Note: the PDK is modified. The flow below ran on ASAP7 with modified .lib files, in which the cells' delays, pin capacitances and power were randomly rescaled. The results are therefore not those of the original ASAP7. The other PDK files (.lef, .gds, wire RC) are unchanged.

$ cat config.mk
export PLATFORM = asap7
export DESIGN_NAME = pwm_symbol_decoder
export DESIGN_NICKNAME = d
export VERILOG_FILES = /design/src/rtl/pwm_symbol_decoder.sv
export SDC_FILE = /design/constraint.sdc
export NUM_CORES = 1
export LEC_CHECK = 0
export BC_NLDM_LIB_FILES = /design/modified/asap7sc7p5t_AO_RVT_FF_nldm_211120.lib /design/modified/asap7sc7p5t_INVBUF_RVT_FF_nldm_220122.lib /design/modified/asap7sc7p5t_OA_RVT_FF_nldm_211120.lib /design/modified/asap7sc7p5t_SIMPLE_RVT_FF_nldm_211120.lib /design/modified/asap7sc7p5t_SEQ_RVT_FF_nldm_220123.lib
export BUFFER_PORTS_ARGS = -buffer_cell BUFx4_ASAP7_75t_R
export CAP_MARGIN = 20
export CORE_ASPECT_RATIO = 0.75
export CORE_UTILIZATION = 45
export CORNER = BC
export CTS_BUF_LIST = BUFx4_ASAP7_75t_R BUFx8_ASAP7_75t_R
export CTS_CLUSTER_DIAMETER = 15
export CTS_CLUSTER_SIZE = 14
export DETAILED_ROUTE_END_ITERATION = 12
export PLACE_DENSITY = 0.67
export SLEW_MARGIN = 40
export SYNTH_ARGS = -nofsm -noshare
export SYNTH_HDL_FRONTEND = slang
export SYNTH_SLANG_ARGS = --single-unit
$ cat constraint.sdc
# times in ps, capacitances in fF
create_clock -name clock -period 350 [get_ports clock]
set_input_delay 17.5 -clock clock [delete_from_list [all_inputs] [get_ports clock]]
set_output_delay 17.5 -clock clock [all_outputs]
set_load 3 [all_outputs]
$ cat src/rtl/pwm_symbol_decoder.sv
// Hysteresis pulse detector + width counter + restoring divider: symbol = round(width / ref).
// Result strobes CNT_W+2 edges after the falling-crossing sample; pulses starting while busy are dropped.
module pwm_symbol_decoder #(
   parameter int DATA_W    = 16,
   parameter int CNT_W     = 16,
   parameter int SYM_W     = 8,
   parameter int HYST      = 4,
   parameter int MIN_WIDTH = 4
) (
   input  logic                     clock,
   input  logic                     reset_n,
   input  logic                     enable,
   input  logic signed [DATA_W-1:0] ref_in,
   input  logic signed [DATA_W-1:0] data_in,
   output logic [SYM_W-1:0]         decoded_symbol,
   output logic                     symbol_valid,
   output logic [CNT_W-1:0]         width_out,
   output logic                     overflow,
   output logic                     busy,
   output logic                     sym_dropped
);

   localparam int NUM_W  = CNT_W + 1;
   localparam int ITER_W = $clog2(NUM_W + 1);
   localparam logic signed [DATA_W-1:0] HYST_POS = DATA_W'(HYST);
   localparam logic signed [DATA_W-1:0] HYST_NEG = -HYST_POS;
   localparam logic [NUM_W-1:0] SYM_MAX = NUM_W'((1 << SYM_W) - 1);
   localparam logic [CNT_W-1:0] CNT_MAX = '1;
   localparam logic [CNT_W-1:0] MIN_W   = CNT_W'(MIN_WIDTH);

   typedef enum logic [2:0] {IDLE, ARMED, MEASURE, DIVIDE, OUTPUT} state_t;

   state_t              state_q, state_d;
   logic                lvl_q, lvl_d;
   logic [CNT_W-1:0]    cnt_q, cnt_d;
   logic                ovf_q, ovf_d;
   logic [CNT_W-1:0]    width_q, width_d;
   logic [DATA_W-1:0]   ref_q, ref_d;
   // Numerator bits shift out of the top while quotient bits shift in at the bottom.
   logic [NUM_W-1:0]    shreg_q, shreg_d;
   logic [DATA_W-1:0]   rem_q, rem_d;
   logic [ITER_W-1:0]   iter_q, iter_d;
   logic [SYM_W-1:0]    sym_q, sym_d;
   logic                vld_q, vld_d;
   logic [CNT_W-1:0]    wout_q, wout_d;
   logic                ovf_out_q, ovf_out_d;
   logic                drop_q, drop_d;

   logic                hi_smp, lo_smp, rise, fall, ref_ok, ge;
   logic [DATA_W:0]     rem_sh, div_ext;

   assign hi_smp  = (data_in >= HYST_POS);
   assign lo_smp  = (data_in <= HYST_NEG);
   assign rise    = enable && !lvl_q && hi_smp;
   assign fall    = enable && lvl_q && lo_smp;
   assign ref_ok  = !ref_q[DATA_W-1] && (ref_q != '0);
   assign rem_sh  = {rem_q, shreg_q[NUM_W-1]};
   assign div_ext = {1'b0, ref_q};
   assign ge      = (rem_sh >= div_ext);

   always_comb begin
      state_d   = state_q;
      lvl_d     = lvl_q;
      cnt_d     = cnt_q;
      ovf_d     = ovf_q;
      width_d   = width_q;
      ref_d     = ref_q;
      shreg_d   = shreg_q;
      rem_d     = rem_q;
      iter_d    = iter_q;
      sym_d     = sym_q;
      vld_d     = 1'b0;
      wout_d    = wout_q;
      ovf_out_d = ovf_out_q;
      drop_d    = 1'b0;

      if (enable) begin
         if (hi_smp)      lvl_d = 1'b1;
         else if (lo_smp) lvl_d = 1'b0;
      end

      case (state_q)
         IDLE: begin
            // Only a fresh low sample arms, so a pulse already in flight is never measured.
            if (enable && lo_smp) state_d = ARMED;
         end
         ARMED: begin
            if (rise) begin
               cnt_d   = CNT_W'(1);
               ovf_d   = 1'b0;
               state_d = MEASURE;
            end
         end
         MEASURE: begin
            if (fall) begin
               if (cnt_q < MIN_W) begin
                  state_d = ARMED;
               end else begin
                  width_d = cnt_q;
                  ref_d   = ref_in;
                  shreg_d = {1'b0, cnt_q} + NUM_W'(ref_in[DATA_W-1:1]);
                  rem_d   = '0;
                  iter_d  = '0;
                  state_d = DIVIDE;
               end
            end else if (enable) begin
               if (cnt_q == CNT_MAX) ovf_d = 1'b1;
               else                  cnt_d = cnt_q + 1'b1;
            end
         end
         DIVIDE: begin
            drop_d = rise;
            if (ref_ok) begin
               rem_d   = DATA_W'(ge ? (rem_sh - div_ext) : rem_sh);
               shreg_d = {shreg_q[NUM_W-2:0], ge};
            end else begin
               shreg_d = '1;
               ovf_d   = 1'b1;
            end
            iter_d = iter_q + 1'b1;
            if (iter_q == ITER_W'(NUM_W - 1)) state_d = OUTPUT;
         end
         OUTPUT: begin
            drop_d    = rise;
            vld_d     = 1'b1;
            wout_d    = width_q;
            sym_d     = (shreg_q > SYM_MAX) ? SYM_MAX[SYM_W-1:0] : shreg_q[SYM_W-1:0];
            ovf_out_d = ovf_q || (shreg_q > SYM_MAX);
            state_d   = lvl_d ? IDLE : ARMED;
         end
         default: state_d = IDLE;
      endcase
   end

   always_ff @(posedge clock or negedge reset_n) begin
      if (!reset_n) begin
         state_q   <= IDLE;
         lvl_q     <= 1'b0;
         cnt_q     <= '0;
         ovf_q     <= 1'b0;
         width_q   <= '0;
         ref_q     <= '0;
         shreg_q   <= '0;
         rem_q     <= '0;
         iter_q    <= '0;
         sym_q     <= '0;
         vld_q     <= 1'b0;
         wout_q    <= '0;
         ovf_out_q <= 1'b0;
         drop_q    <= 1'b0;
      end else begin
         state_q   <= state_d;
         lvl_q     <= lvl_d;
         cnt_q     <= cnt_d;
         ovf_q     <= ovf_d;
         width_q   <= width_d;
         ref_q     <= ref_d;
         shreg_q   <= shreg_d;
         rem_q     <= rem_d;
         iter_q    <= iter_d;
         sym_q     <= sym_d;
         vld_q     <= vld_d;
         wout_q    <= wout_d;
         ovf_out_q <= ovf_out_d;
         drop_q    <= drop_d;
      end
   end

   assign decoded_symbol = sym_q;
   assign symbol_valid   = vld_q;
   assign width_out      = wout_q;
   assign overflow       = ovf_out_q;
   assign busy           = (state_q == DIVIDE) || (state_q == OUTPUT);
   assign sym_dropped    = drop_q;

endmodule
$ cat asap7_excerpts/config.mk
# From asap7/config.mk (excerpt)
# The design's config.mk overrides what is set with ?=.
export DONT_USE_CELLS          = *x1p*_ASAP7* *xp*_ASAP7*
export DONT_USE_CELLS          += SDF* ICG*
export IO_PLACER_H             ?= M4
export IO_PLACER_V             ?= M5
export MIN_ROUTING_LAYER       ?= M2
export MIN_CLK_ROUTING_LAYER   ?= M4
export MAX_ROUTING_LAYER       ?= M7
$ cat asap7_excerpts/tech.lef
# From asap7/lef/asap7_tech_1x_201209.lef (excerpt)
LAYER M2
  TYPE ROUTING ;
  DIRECTION HORIZONTAL ;
  WIDTH 0.018 ;
  PITCH 0.045 0.036 ;
END M2
LAYER M3
  TYPE ROUTING ;
  DIRECTION VERTICAL ;
  PITCH 0.036 ;
  WIDTH 0.018 ;
END M3
LAYER M4
  TYPE ROUTING ;
  DIRECTION HORIZONTAL ;
  PITCH 0.048 ;
  WIDTH 0.024 ;
END M4
LAYER M5
  TYPE ROUTING ;
  DIRECTION VERTICAL ;
  PITCH 0.048 ;
  WIDTH 0.024 ;
END M5
LAYER M6
  TYPE ROUTING ;
  DIRECTION HORIZONTAL ;
  PITCH 0.064 ;
  WIDTH 0.032 ;
END M6
LAYER M7
  TYPE ROUTING ;
  DIRECTION VERTICAL ;
  PITCH 0.064 ;
  WIDTH 0.032 ;
  TYPE ROUTING ;
  DIRECTION VERTICAL ;
END M7
# From asap7/lef/asap7sc7p5t_28_R_1x_220121a.lef (excerpt)
SITE asap7sc7p5t
  CLASS CORE ;
  SIZE 0.054 BY 0.270 ;
END asap7sc7p5t
$ cat asap7_excerpts/setRC.tcl
# From asap7/setRC.tcl (excerpt)
# Resistance in kohm and capacitance in fF, per um of wire. Final timing uses extracted values instead.
set_layer_rc -layer M2 -resistance 4.62311E-02 -capacitance 1.84542E-01
set_layer_rc -layer M3 -resistance 3.63251E-02 -capacitance 1.53955E-01
set_layer_rc -layer M4 -resistance 2.03083E-02 -capacitance 1.89434E-01
set_layer_rc -layer M5 -resistance 1.93005E-02 -capacitance 1.71593E-01
set_layer_rc -layer M6 -resistance 1.18619E-02 -capacitance 1.76146E-01
set_layer_rc -layer M7 -resistance 1.25311E-02 -capacitance 1.47030E-01
set_wire_rc -signal -resistance 3.23151E-02 -capacitance 1.73323E-01
set_wire_rc -clock -resistance 5.13971E-02 -capacitance 1.44549E-01
$ cat asap7_excerpts/modified/cells.lib
/* modified .lib (not the original values) */
/* Excerpt of the modified library that the flow read. Cells: for some kinds of gate, the type with
   the most instances after synthesis. It also covers part of the worst setup path after layout.
   Delay tables are given for some arcs of that path, cut to the rows and columns near its slews and
   loads. Of an arc's conditions, only those that set its delay on the path are kept. The other
   tables are samples, cut to their first index points. Units and nominal conditions, the same in
   each file, are given once. Other cells, attributes and tables are omitted. */
/* /design/modified/asap7sc7p5t_AO_RVT_FF_nldm_211120.lib (modified) */
library (asap7sc7p5t_AO_RVT_FF_nldm_211120) {
  delay_model : table_lookup;
  capacitive_load_unit (1,ff);
  leakage_power_unit : "1pW";
  time_unit : "1ps";
  voltage_unit : "1V";
  input_threshold_pct_fall : 50;
  input_threshold_pct_rise : 50;
  nom_voltage : 0.77;
  output_threshold_pct_fall : 50;
  output_threshold_pct_rise : 50;
  slew_lower_threshold_pct_fall : 10;
  slew_lower_threshold_pct_rise : 10;
  slew_upper_threshold_pct_fall : 90;
  slew_upper_threshold_pct_rise : 90;
  lu_table_template (delay_template_7x7_x1) {
    variable_1 : input_net_transition;
    variable_2 : total_output_net_capacitance;
  }
  cell (AO21x1_ASAP7_75t_R) {
    area : 0.08748;
    leakage_power () {
      value : 59.871;
    }
    pin (Y) {
      direction : output;
      function : "(A1 * A2) + (B)";
    }
    pin (A1) {
      direction : input;
      capacitance : 0.576607;
    }
    pin (A2) {
      direction : input;
      capacitance : 0.589781;
    }
    pin (B) {
      direction : input;
      capacitance : 0.590051;
    }
  }
  cell (AO221x2_ASAP7_75t_R) {
    area : 0.16038;
    pin (Y) {
      direction : output;
      function : "(A1 * A2) + (B1 * B2) + (C)";
      timing () {
        related_pin : "A2";
        timing_sense : positive_unate;
        timing_type : combinational;
        when : "(A1 * !B1 * !B2 * !C)";
        cell_rise (delay_template_7x7_x1) {
          index_1 ("10, 20");
          index_2 ("2.88, 5.76");
          values ( \
            "28.1147, 32.9961", \
            "30.1246, 34.9984" \
          );
        }
      }
    }
    pin (A1) {
      direction : input;
      capacitance : 0.487268;
    }
    pin (A2) {
      direction : input;
      capacitance : 0.455169;
    }
    pin (B1) {
      direction : input;
      capacitance : 0.530685;
    }
    pin (B2) {
      direction : input;
      capacitance : 0.499532;
    }
    pin (C) {
      direction : input;
      capacitance : 0.496618;
    }
  }
}
/* /design/modified/asap7sc7p5t_INVBUF_RVT_FF_nldm_220122.lib (modified) */
library (asap7sc7p5t_INVBUF_RVT_FF_nldm_211120) {
  lu_table_template (delay_template_7x7_x1) {
    variable_1 : input_net_transition;
    variable_2 : total_output_net_capacitance;
  }
  cell (BUFx2_ASAP7_75t_R) {
    area : 0.0729;
    leakage_power () {
      value : 50.4476;
    }
    pin (Y) {
      direction : output;
      function : "A";
    }
    pin (A) {
      direction : input;
      capacitance : 0.54819;
    }
  }
  cell (BUFx3_ASAP7_75t_R) {
    area : 0.08748;
    pin (Y) {
      direction : output;
      function : "A";
      timing () {
        related_pin : "A";
        timing_sense : positive_unate;
        timing_type : combinational;
        cell_fall (delay_template_7x7_x1) {
          index_1 ("20, 40, 80");
          index_2 ("1.44, 2.88");
          values ( \
            "28.685, 31.4182", \
            "36.4767, 39.429", \
            "47.4603, 50.6574" \
          );
        }
      }
    }
    pin (A) {
      direction : input;
      capacitance : 0.658837;
    }
  }
  cell (INVx1_ASAP7_75t_R) {
    area : 0.04374;
    leakage_power () {
      value : 18.9174;
    }
    pin (Y) {
      direction : output;
      function : "!A";
      timing () {
        related_pin : "A";
        timing_sense : negative_unate;
        timing_type : combinational;
        cell_rise (delay_template_7x7_x1) {
          index_1 ("5, 10, 20");
          index_2 ("0.72, 1.44");
          values ( \
            "5.50842, 7.60293", \
            "7.07598, 9.38648", \
            "9.29438, 12.3634" \
          );
        }
      }
    }
    pin (A) {
      direction : input;
      capacitance : 0.731576;
    }
  }
}
/* /design/modified/asap7sc7p5t_OA_RVT_FF_nldm_211120.lib (modified) */
library (asap7sc7p5t_OA_RVT_FF_nldm_211120) {
  lu_table_template (delay_template_7x7_x1) {
    variable_1 : input_net_transition;
    variable_2 : total_output_net_capacitance;
  }
  power_lut_template (power_template_7x7_x1) {
    variable_1 : input_transition_time;
    variable_2 : total_output_net_capacitance;
  }
  cell (OA21x2_ASAP7_75t_R) {
    area : 0.10206;
    leakage_power () {
      value : 85.243;
    }
    pin (Y) {
      direction : output;
      function : "(A1 * B) + (A2 * B)";
      internal_power () {
        related_pin : "B";
        when : "(!A1 * A2)";
        rise_power (power_template_7x7_x1) {
          index_1 ("5, 10");
          index_2 ("1.44, 2.88");
          values ( \
            "0.196779, 0.205885", \
            "0.191432, 0.199934" \
          );
        }
      }
    }
    pin (A1) {
      direction : input;
      capacitance : 0.537971;
    }
    pin (A2) {
      direction : input;
      capacitance : 0.564186;
    }
    pin (B) {
      direction : input;
      capacitance : 0.553599;
    }
  }
  cell (OAI21x1_ASAP7_75t_R) {
    area : 0.11664;
    pin (Y) {
      direction : output;
      function : "(!A1 * !A2) + (!B)";
      timing () {
        related_pin : "A2";
        timing_sense : negative_unate;
        timing_type : combinational;
        cell_rise (delay_template_7x7_x1) {
          index_1 ("20, 40");
          index_2 ("0.72, 1.44");
          values ( \
            "12.6405, 15.2294", \
            "15.7908, 18.9522" \
          );
        }
      }
    }
    pin (A1) {
      direction : input;
      capacitance : 1.07811;
    }
    pin (A2) {
      direction : input;
      capacitance : 0.93866;
    }
    pin (B) {
      direction : input;
      capacitance : 1.19963;
    }
  }
}
/* /design/modified/asap7sc7p5t_SIMPLE_RVT_FF_nldm_211120.lib (modified) */
library (asap7sc7p5t_SIMPLE_RVT_FF_nldm_250407) {
  lu_table_template (delay_template_7x7) {
    variable_1 : input_net_transition;
    variable_2 : total_output_net_capacitance;
  }
  power_lut_template (power_template_7x7) {
    variable_1 : input_transition_time;
    variable_2 : total_output_net_capacitance;
  }
  cell (AND2x2_ASAP7_75t_R) {
    area : 0.08748;
    cell_leakage_power : 87.7339;
    leakage_power () {
      value : 87.7339;
    }
    pin (Y) {
      direction : output;
      function : "(A * B)";
      timing () {
        related_pin : "B";
        timing_sense : positive_unate;
        timing_type : combinational;
        cell_rise (delay_template_7x7) {
          index_1 ("5, 10, 20");
          index_2 ("1.44, 2.88");
          values ( \
            "23.4297, 27.473", \
            "25.7719, 29.7977", \
            "30.0651, 34.0889" \
          );
        }
      }
    }
    pin (A) {
      direction : input;
      capacitance : 0.554216;
    }
    pin (B) {
      direction : input;
      capacitance : 0.565471;
    }
  }
  cell (MAJx2_ASAP7_75t_R) {
    area : 0.13122;
    cell_leakage_power : 107.23;
    leakage_power () {
      value : 107.23;
    }
    pin (Y) {
      direction : output;
      function : "(A * B) + (A * C) + (B * C)";
      timing () {
        related_pin : "A";
        timing_sense : positive_unate;
        timing_type : combinational;
        cell_rise (delay_template_7x7) {
          index_1 ("5, 10, 20");
          index_2 ("1.44, 2.88");
          values ( \
            "14.7363, 17.0162", \
            "16.0171, 18.2934", \
            "18.5506, 20.8202" \
          );
        }
      }
    }
    pin (A) {
      direction : input;
      capacitance : 0.574277;
    }
    pin (B) {
      direction : input;
      capacitance : 1.08811;
    }
    pin (C) {
      direction : input;
      capacitance : 0.937042;
    }
  }
  cell (NAND2x1_ASAP7_75t_R) {
    area : 0.08748;
    cell_leakage_power : 48.9253;
    leakage_power () {
      value : 48.9253;
    }
    pin (Y) {
      direction : output;
      function : "(!A) + (!B)";
      timing () {
        related_pin : "A";
        timing_sense : negative_unate;
        timing_type : combinational;
        cell_rise (delay_template_7x7) {
          index_1 ("5, 10");
          index_2 ("0.72, 1.44, 2.88");
          values ( \
            "7.44474, 9.36691, 13.1033", \
            "9.01822, 10.9519, 14.7137" \
          );
        }
      }
    }
    pin (A) {
      direction : input;
      capacitance : 1.19767;
    }
    pin (B) {
      direction : input;
      capacitance : 1.19941;
    }
  }
  cell (NOR2x1_ASAP7_75t_R) {
    area : 0.08748;
    cell_leakage_power : 31.6523;
    leakage_power () {
      value : 31.6523;
    }
    pin (Y) {
      direction : output;
      function : "(!A * !B)";
      timing () {
        related_pin : "A";
        timing_sense : negative_unate;
        timing_type : combinational;
        cell_rise (delay_template_7x7) {
          index_1 ("5, 10, 20");
          index_2 ("0.72, 1.44");
          values ( \
            "10.5712, 13.5144", \
            "12.47, 15.5072", \
            "14.9163, 18.5374" \
          );
        }
      }
    }
    pin (A) {
      direction : input;
      capacitance : 0.947813;
    }
    pin (B) {
      direction : input;
      capacitance : 0.960645;
    }
  }
  cell (OR3x1_ASAP7_75t_R) {
    area : 0.08748;
    cell_leakage_power : 64.0699;
    leakage_power () {
      value : 64.0699;
    }
    pin (Y) {
      direction : output;
      function : "(A) + (B) + (C)";
    }
    pin (A) {
      direction : input;
      capacitance : 0.647158;
    }
    pin (B) {
      direction : input;
      capacitance : 0.607055;
    }
    pin (C) {
      direction : input;
      capacitance : 0.639805;
    }
  }
  cell (OR5x1_ASAP7_75t_R) {
    area : 0.11664;
    pin (Y) {
      direction : output;
      function : "(A) + (B) + (C) + (D) + (E)";
      timing () {
        related_pin : "D";
        timing_sense : positive_unate;
        timing_type : combinational;
        cell_fall (delay_template_7x7) {
          index_1 ("20, 40, 80");
          index_2 ("0.72, 1.44, 2.88, 5.76");
          values ( \
            "43.3467, 47.4444, 54.0762, 65.0479", \
            "46.9458, 51.0808, 57.7492, 68.7309", \
            "51.8688, 56.1319, 63.0478, 74.3166" \
          );
        }
      }
    }
    pin (A) {
      direction : input;
      capacitance : 0.561667;
    }
    pin (B) {
      direction : input;
      capacitance : 0.517253;
    }
    pin (C) {
      direction : input;
      capacitance : 0.515269;
    }
    pin (D) {
      direction : input;
      capacitance : 0.515671;
    }
    pin (E) {
      direction : input;
      capacitance : 0.556033;
    }
  }
  cell (TIEHIx1_ASAP7_75t_R) {
    area : 0.04374;
    cell_leakage_power : 0.873494;
    leakage_power () {
      value : 0.873494;
    }
    pin (H) {
      direction : output;
      function : "1";
    }
  }
  cell (XNOR2x2_ASAP7_75t_R) {
    area : 0.16038;
    cell_leakage_power : 192.956;
    leakage_power () {
      value : 192.956;
    }
    pin (Y) {
      direction : output;
      function : "(A * B) + (!A * !B)";
      internal_power () {
        related_pin : "B";
        rise_power (power_template_7x7) {
          index_1 ("5, 10, 20");
          index_2 ("1.44, 2.88");
          values ( \
            "0.999383, 1.01515", \
            "0.989836, 1.00466", \
            "0.984048, 0.999172" \
          );
        }
      }
    }
    pin (A) {
      direction : input;
      capacitance : 1.26622;
    }
    pin (B) {
      direction : input;
      capacitance : 1.18678;
    }
  }
  cell (XOR2x2_ASAP7_75t_R) {
    area : 0.16038;
    pin (Y) {
      direction : output;
      function : "(A * !B) + (!A * B)";
      timing () {
        related_pin : "B";
        timing_sense : non_unate;
        timing_type : combinational;
        cell_rise (delay_template_7x7) {
          index_1 ("20, 40, 80");
          index_2 ("1.44, 2.88");
          values ( \
            "26.3676, 28.8074", \
            "30.4864, 32.9153", \
            "36.4905, 38.9226" \
          );
        }
      }
    }
    pin (A) {
      direction : input;
      capacitance : 1.16512;
    }
    pin (B) {
      direction : input;
      capacitance : 1.26564;
    }
  }
}
/* /design/modified/asap7sc7p5t_SEQ_RVT_FF_nldm_220123.lib (modified) */
library (asap7sc7p5t_SEQ_RVT_FF_nldm_220123) {
  lu_table_template (delay_template_7x7) {
    variable_1 : input_net_transition;
    variable_2 : total_output_net_capacitance;
  }
  power_lut_template (passive_power_template_7x1) {
    variable_1 : input_transition_time;
  }
  cell (DFFASRHQNx1_ASAP7_75t_R) {
    area : 0.37908;
    leakage_power () {
      value : 139.19;
    }
    pin (QN) {
      direction : output;
      function : "IQN";
      timing () {
        related_pin : "CLK";
        timing_sense : non_unate;
        timing_type : rising_edge;
        cell_fall (delay_template_7x7) {
          index_1 ("20, 40");
          index_2 ("1.44, 2.88");
          values ( \
            "68.0563, 77.6706", \
            "74.3595, 83.9598" \
          );
        }
      }
    }
    pin (CLK) {
      direction : input;
      capacitance : 0.568562;
      internal_power () {
        when : "(!D * !RESETN * !SETN * !QN)";
        rise_power (passive_power_template_7x1) {
          index_1 ("5, 10, 20");
          values ( \
            "0.44823, 0.441744, 0.435462" \
          );
        }
      }
    }
    pin (D) {
      direction : input;
      capacitance : 0.704475;
    }
    pin (RESETN) {
      direction : input;
      capacitance : 0.907287;
    }
    pin (SETN) {
      direction : input;
      capacitance : 1.31584;
    }
    ff (IQN,IQNN) {
      clear : "!SETN";
      clocked_on : "CLK";
      next_state : "!D";
      preset : "!RESETN";
    }
  }
}
The following results are with the modified .lib, not the original.
**Word-level counts from Yosys, hierarchy flattened**

Cells that the tools add are included.

- Output and inout port bits: 28
- Word-level logic and storage cells: 99
- Register bits after elaboration: 118
- Input bits: 35

- Equal/unequal tests: 17
- Add/sub/neg operators: 4
- Reduce and logical (&&, ||, !) cells: 22
- Order comparisons: 5
- Muxes and demuxes: 36
- Bitwise operators: 1

Operators by type and width:

| kind | count |
|---|---|
| two-way mux 16 bit | 8 |
| one-hot mux 16 bit (2 select lines) | 2 |
| two-way mux 17 bit | 3 |
| one-hot mux 17 bit (2 select lines) | 1 |
| != test 2 bit, second input constant | 11 |
| adder 16 x 15 -> 17 bit | 1 |
| greater-or-equal comparator 17 x 16 -> 1 bit | 1 |
| > comparator 17 x 8 -> 1 bit, second input constant | 1 |
| adder 16 x 1 -> 16 bit, second input constant | 1 |
| equality test 16 bit, second input constant | 1 |
| greater-or-equal comparator 16 x 4 -> 1 bit, second input constant | 1 |
| less-or-equal comparator 16 x 3 -> 1 bit, second input constant | 1 |
| less-than comparator 16 x 3 -> 1 bit, second input constant | 1 |
| nonzero test 16 bit | 1 |
| subtractor 16 bit | 1 |
| one-hot mux 3 bit (5 select lines) | 1 |
| two-way mux 3 bit | 4 |
| two-way mux 1 bit | 11 |
| two-way mux 5 bit | 2 |
| one-hot mux 5 bit (2 select lines) | 1 |
| two-way mux 8 bit | 1 |
| AND reduction 4 bit | 2 |
| equality test 3 x 2 -> 1 bit, second input constant | 2 |
| logical AND 1 bit | 6 |
| other kinds (16) | 20 |

**Longest topological paths before layout**

- Depth after elaboration: 6
- Gate-level depth with buffers: 11
- Mapped depth without buffers: 11

**Least setup slack after synthesis**

No wires, ideal clock.

- Path type: register -> register
- Start: register cnt_q[3]
- End: register cnt_q[7]
- Stages on the path, launching flop included: 11
- Buffers on the path: 2
- Path slack: -55.0 ps
- Arrival: 382.1 ps
- Required time: 327.1 ps
- Path through: DFFASRHQNx1 OR5x1 OR5x1 OAI21x1 AO221x1 BUFx3 OR2x2 BUFx6f OR4x1 XNOR2x2 AND2x2

- Word-level cells in the longest chain between the ends: 5
- Elaborated cells between the ends (all ways): 8
- Those cells by class: add/sub: 1; eq/ne: 2; mux: 4; reduce/logical: 1

RTL lines:

| item | RTL line | text |
|---|---|---|
| start, declared | 35 | `logic [CNT_W-1:0] cnt_q, cnt_d;` |
| start signal, assigned | 154 | `cnt_q <= cnt_d;` |
| adder 16 x 1 -> 16 bit | 108 | `else cnt_d = cnt_q + 1'b1;` |
| two-way mux 16 bit | 107 | `if (cnt_q == CNT_MAX) ovf_d = 1'b1;` |
| two-way mux 16 bit | 106 | `end else if (enable) begin` |
| two-way mux 16 bit | 95 | `if (fall) begin` |
| one-hot mux 16 bit (2 select lines) | 82 | `case (state_q)` |

Several ways; a longest one is shown, not always the timed one. The select of a mux whose other input is x is not followed.
A chain may end at the register's enable or synchronous reset.

**Worst setup path in the final report**

- Start: register cnt_q[3]
- End: register cnt_q[14]

The elaborated chain is that of the path after synthesis.

**Use of the excerpt's cells after synthesis**

Instances and area:

| cell type | count | area of all instances (um^2) |
|---|---|---|
| DFFASRHQNx1 | 118 | 44.731 |
| INVx1 | 81 | 3.543 |
| AND2x2 | 64 | 5.599 |
| AO21x1 | 62 | 5.424 |
| OA21x2 | 60 | 6.124 |
| XNOR2x2 | 52 | 8.340 |
| NAND2x1 | 51 | 4.461 |
| OR3x1 | 32 | 2.799 |
| BUFx2 | 31 | 2.260 |
| NOR2x1 | 30 | 2.624 |
| OAI21x1 | 25 | 2.916 |
| MAJx2 | 13 | 1.706 |
| BUFx3 | 7 | 0.612 |
| XOR2x2 | 6 | 0.962 |
| OR5x1 | 5 | 0.583 |
| TIEHIx1 | 1 | 0.044 |
| other types (24) | 169 | 20.048 |
| total | 807 | 112.776 |

**Worst setup path after layout, arc by arc**

Extracted parasitics: loads include the wires, and delays are computed at the effective capacitance, not at the whole load.

- Path type: register -> register
- Launch clock arrival: 104.8 ps

Arc by arc:

| cell type | arc | edge in and out | wire delay to the input (ps) | input slew (ps) | load capacitance (fF) | cell delay (ps) | output arrival (ps) |
|---|---|---|---|---|---|---|---|
| DFFASRHQNx1 | CLK -> QN | rise -> fall | 0.0 | 22.0 | 1.94 | 71.9 | 176.8 |
| BUFx3 | A -> Y | fall -> fall | 0.1 | 33.8 | 1.66 | 34.5 | 211.3 |
| OR5x1 | A -> Y | fall -> fall | 0.2 | 12.2 | 2.17 | 41.4 | 253.0 |
| OR5x1 | D -> Y | fall -> fall | 0.2 | 25.6 | 2.48 | 53.2 | 306.3 |
| OAI21x1 | A2 -> Y | fall -> rise | 0.1 | 28.1 | 0.81 | 14.3 | 320.7 |
| AO221x2 | A2 -> Y | rise -> rise | 0.1 | 17.0 | 4.85 | 32.7 | 353.5 |
| OR4x1 | A -> Y | rise -> rise | 0.1 | 22.1 | 3.90 | 28.7 | 382.3 |
| OR3x1 | A -> Y | rise -> rise | 0.7 | 34.6 | 2.50 | 25.8 | 408.8 |
| XOR2x2 | B -> Y | rise -> rise | 0.2 | 23.0 | 0.62 | 25.6 | 434.7 |
| AND2x2 | B -> Y | rise -> rise | 0.0 | 6.4 | 0.84 | 22.4 | 457.1 |

- Arrival: 457.2 ps
- Required time: 434.9 ps
- Path slack: -22.3 ps

The following results are with the modified .lib, not the original.
==> impl_results.md <==
* Die Span Y at 15.7 um
* Worst-skew pair later-pin latency at 106 ps
* Site row count at 50
* Final wirelength at 2660 um
* H-Tree Depth at 4
* Hold WS at -0.781 ps
* Post-Syn Instances at 807
* Critical R2R Launch: cnt_q[3]
* Setup TNS at -665 ps
* Pwr dens at 28600 nW/um^2
* Final setup skew at 6.03 ps
* DP HPWL at 1890 um
* Port Buf Inserts at 62
* Crit path DAT at 457 ps
* Sequential element share of the synthesized area at 0.397
* Worst Hold Class: in2async
* Largest net degree at the start of global routing at 52
* Vias in the first global route at 8020
* Finish-stage setup viols at 56
* Yosys reg bits at 118
* Detail Route M4 WL at 315 um
* Fin crit period at 372 ps
* Synth top area share at 0.397
* Worst setup margin at -22.3 ps
* Static Leak at 71.1 nW
* CP Launch Type: flip-flop
* Critical path startpoint: cnt_q[3]
* Crit-path max FO at 4
* TritonCTS buffer count at 17
* Rel. slew slack at 0.495
* Overflow left after global routing at 0
* Area of the multi-input gates at 63.2 um^2
* Setup Crit Path Kind: reg2reg
* Status: finished, violations left
* # DRC at 0
* Crit share post-route at 1.06
* Clk sinks at 118
* Synth cell count leaders: DFFASRHQNx1, INVx1, AND2x2
* CP peak stage delay at 72 ps
* Mapped cell area at 113 um^2
* Final Max Tran Viols at 0
* I/O pin count at 63
* Cell Count, Final, Fillers Out at 1256
* Fill cells at 1260
* Core area at 246 um^2
* CP dominant cell by count: OR5x1
* CP max-delay cell: DFFASRHQNx1
* Critical Path RT at 435 ps
* CTS tree: done
* Maximum vdd ir drop at 0.00704 V
* Ant diodes at 0
* Router iterations before antenna repair at 4
* Synth cell types at 40
* Post-Syn Area per Cell at 0.140 um^2
* Slew @ Worst Pin at 161 ps
* Via Count at 9007
* Clock slew seen by the registers of the worst setup and hold paths at 22 ps
* Dominant cells by area after synthesis: DFFASRHQNx1, XNOR2x2, OA21x2, AND2x2, AO21x1
* Wl on M2 at 1090 um
* 1st-iter DRT viols at 281
* Failing checks: hold timing, setup timing
* Most common cell in the netlist: DFFASRHQNx1
* Critical path, cell by cell: BUFx3 -> OR5x1 -> OR5x1 -> OAI21x1 -> AO221x2 -> OR4x1 -> OR3x1 -> XOR2x2 -> AND2x2
* Detail Route M3 WL at 1200 um
* Synth Flop Type: DFFASRHQNx1
* Max-cap violation count at 0
* Global-route wire length before repair at 4090 um
* Register Area at 44.7 um^2
* Wire length per cell at 2.12 um
* Total GRT Usage at 0.102
* Core Util, Final at 0.595
* Leading area contributor after synthesis: DFFASRHQNx1
* Fraction of registers with async set/reset at 1.00
* Final ANT Viol Nets at 0
* Initial Utilization at 0.458
* Area delta synth->final at 30.1%
* DR vias/cell at 7.17
* CP Buf/Inv Count at 1
* Maximum clock frequency at 2.69 GHz
* Synth warn at 1
* Final nets at 1180
* CTS max path bufs at 2
* CP Capture Type: flip-flop
* Share of layout cells above drive strength 1 at 0.459
* Final Hold Viols at 1
* Root buffer cell: BUFx4
* Die W at 20.3 um
* Post-Place Cells at 1126
* Die area at 319 um^2
* Worst path top cell family by delay: simple AND/OR/NAND/NOR gates
* Routability Congestion at 0.568
* Unrepaired setup endpoints after global routing: true
-- cell type report --
| class | count | area share |
|---|---|---|
| multi-input cells | 567 | 0.431 |
| inverters | 81 | 0.0242 |
| well taps | 100 | 0.0199 |
| clock inverters | 14 | 0.00696 |
| repair buffers | 240 | 0.157 |
| tie cells | 118 | 0.0352 |
| flip-flops and latches | 118 | 0.305 |
| clock buffers | 18 | 0.0210 |
-- report_power, final --
part	internal [mW]	total (mW)	switching, mW
Combinational	1.39	2.34	0.949
Sequential	1.06	1.26	0.198
Clock	0.362	0.599	0.237
-- layer usage --
layer / vias to the layer above / share of wire / global-route usage
M1: 3338 / - / -
M7: - / 0 / 0
M2: 5044 / 0.41 / 0.258
M3: 564 / 0.45 / 0.185
M6: 0 / 0.0019 / 0
M4: 57 / 0.12 / 0.0354
M5: 4 / 0.019 / 0.0232
-- worst min-delay path: cells and delay by family --
kind	cells	cell delay (ps)
buffers and inverters	5	131
-- timing repair --
action                     in CTS  in global routing
cloned                          2                  3
hold buffers                   61                  0
gates resized for setup        36                 22
pin swaps                      13                 14
hold endpoints to repair      156                  0
setup buffers                  18                 14
setup endpoints to repair      74                 65
-- through the flow --
stage | cell area, um^2 | total power, mW | hold WS [ps] | setup WS (ps)
CTS | 144 | 4.10 | 3.18 | -15.4
global placement | 132 | 3.37 | 25.1 | -21.9
global route | 147 | 4.32 | 2.27 | -28.4
finish | 147 | 4.20 | -0.781 | -22.3
detailed placement | 132 | 3.38 | 24.7 | -26.0
floorplan | 120 | 2.89 | -8.19 | -45.4
-- registers in the layout, indices dropped and copies added, names as in the netlist --
| signal | cells |
|---|---|
| rem_q | 16 |
| cnt_q | 16 |
| decoded_symbol | 8 |
| lvl_q | 1 |
| symbol_valid | 1 |
| ovf_q | 1 |
| width_q | 16 |
| overflow | 1 |
| width_out | 16 |
| shreg_q | 17 |
| sym_dropped | 1 |
| iter_q | 5 |
| ref_q | 16 |
| state_q | 3 |
-- kinds of logic after synthesis --
logic type	count (synthesis)	share of synthesized area
XOR/XNOR	58	0.0825
AND/OR/NAND/NOR	266	0.217
AO/OA/AOI/OAI	226	0.223
buffers and inverters	123	0.0618
other	1	0.000388
flip-flops	118	0.397
adder cells (fa/ha/maj)	15	0.0187
-- final timing paths --
kind / slack (ps) / depth (start not counted) / end
max in group asynchronous: 281 / 5 / rem_q[4]
worst min register to register: 56 / 1 / decoded_symbol[3]
worst min-delay path: -0.8 / 5 / iter_q[3]
worst max-delay path: -22 / 9 / cnt_q[14]
worst max register to register: -22 / 9 / cnt_q[14]
min in group clock: 8 / 5 / ref_q[9]
-- placed cells by master (no fill, tap or decap), drive strengths merged, types with 10 or more instances in the layout --
master	instances
BUF	258
DFFASRHQN	118
TIEHI	118
INV	95
AND2	65
AO21	62
OA21	60
XNOR2	52
NAND2	51
OR3	32
NOR2	30
AND3	29
OAI21	25
OR2	20
OA211	18
AND4	15
MAJ	13
AO221	13
AOI21	11
AOI22	10
OR4	10
No activity file was read; power rests on OpenSTA's default activity.
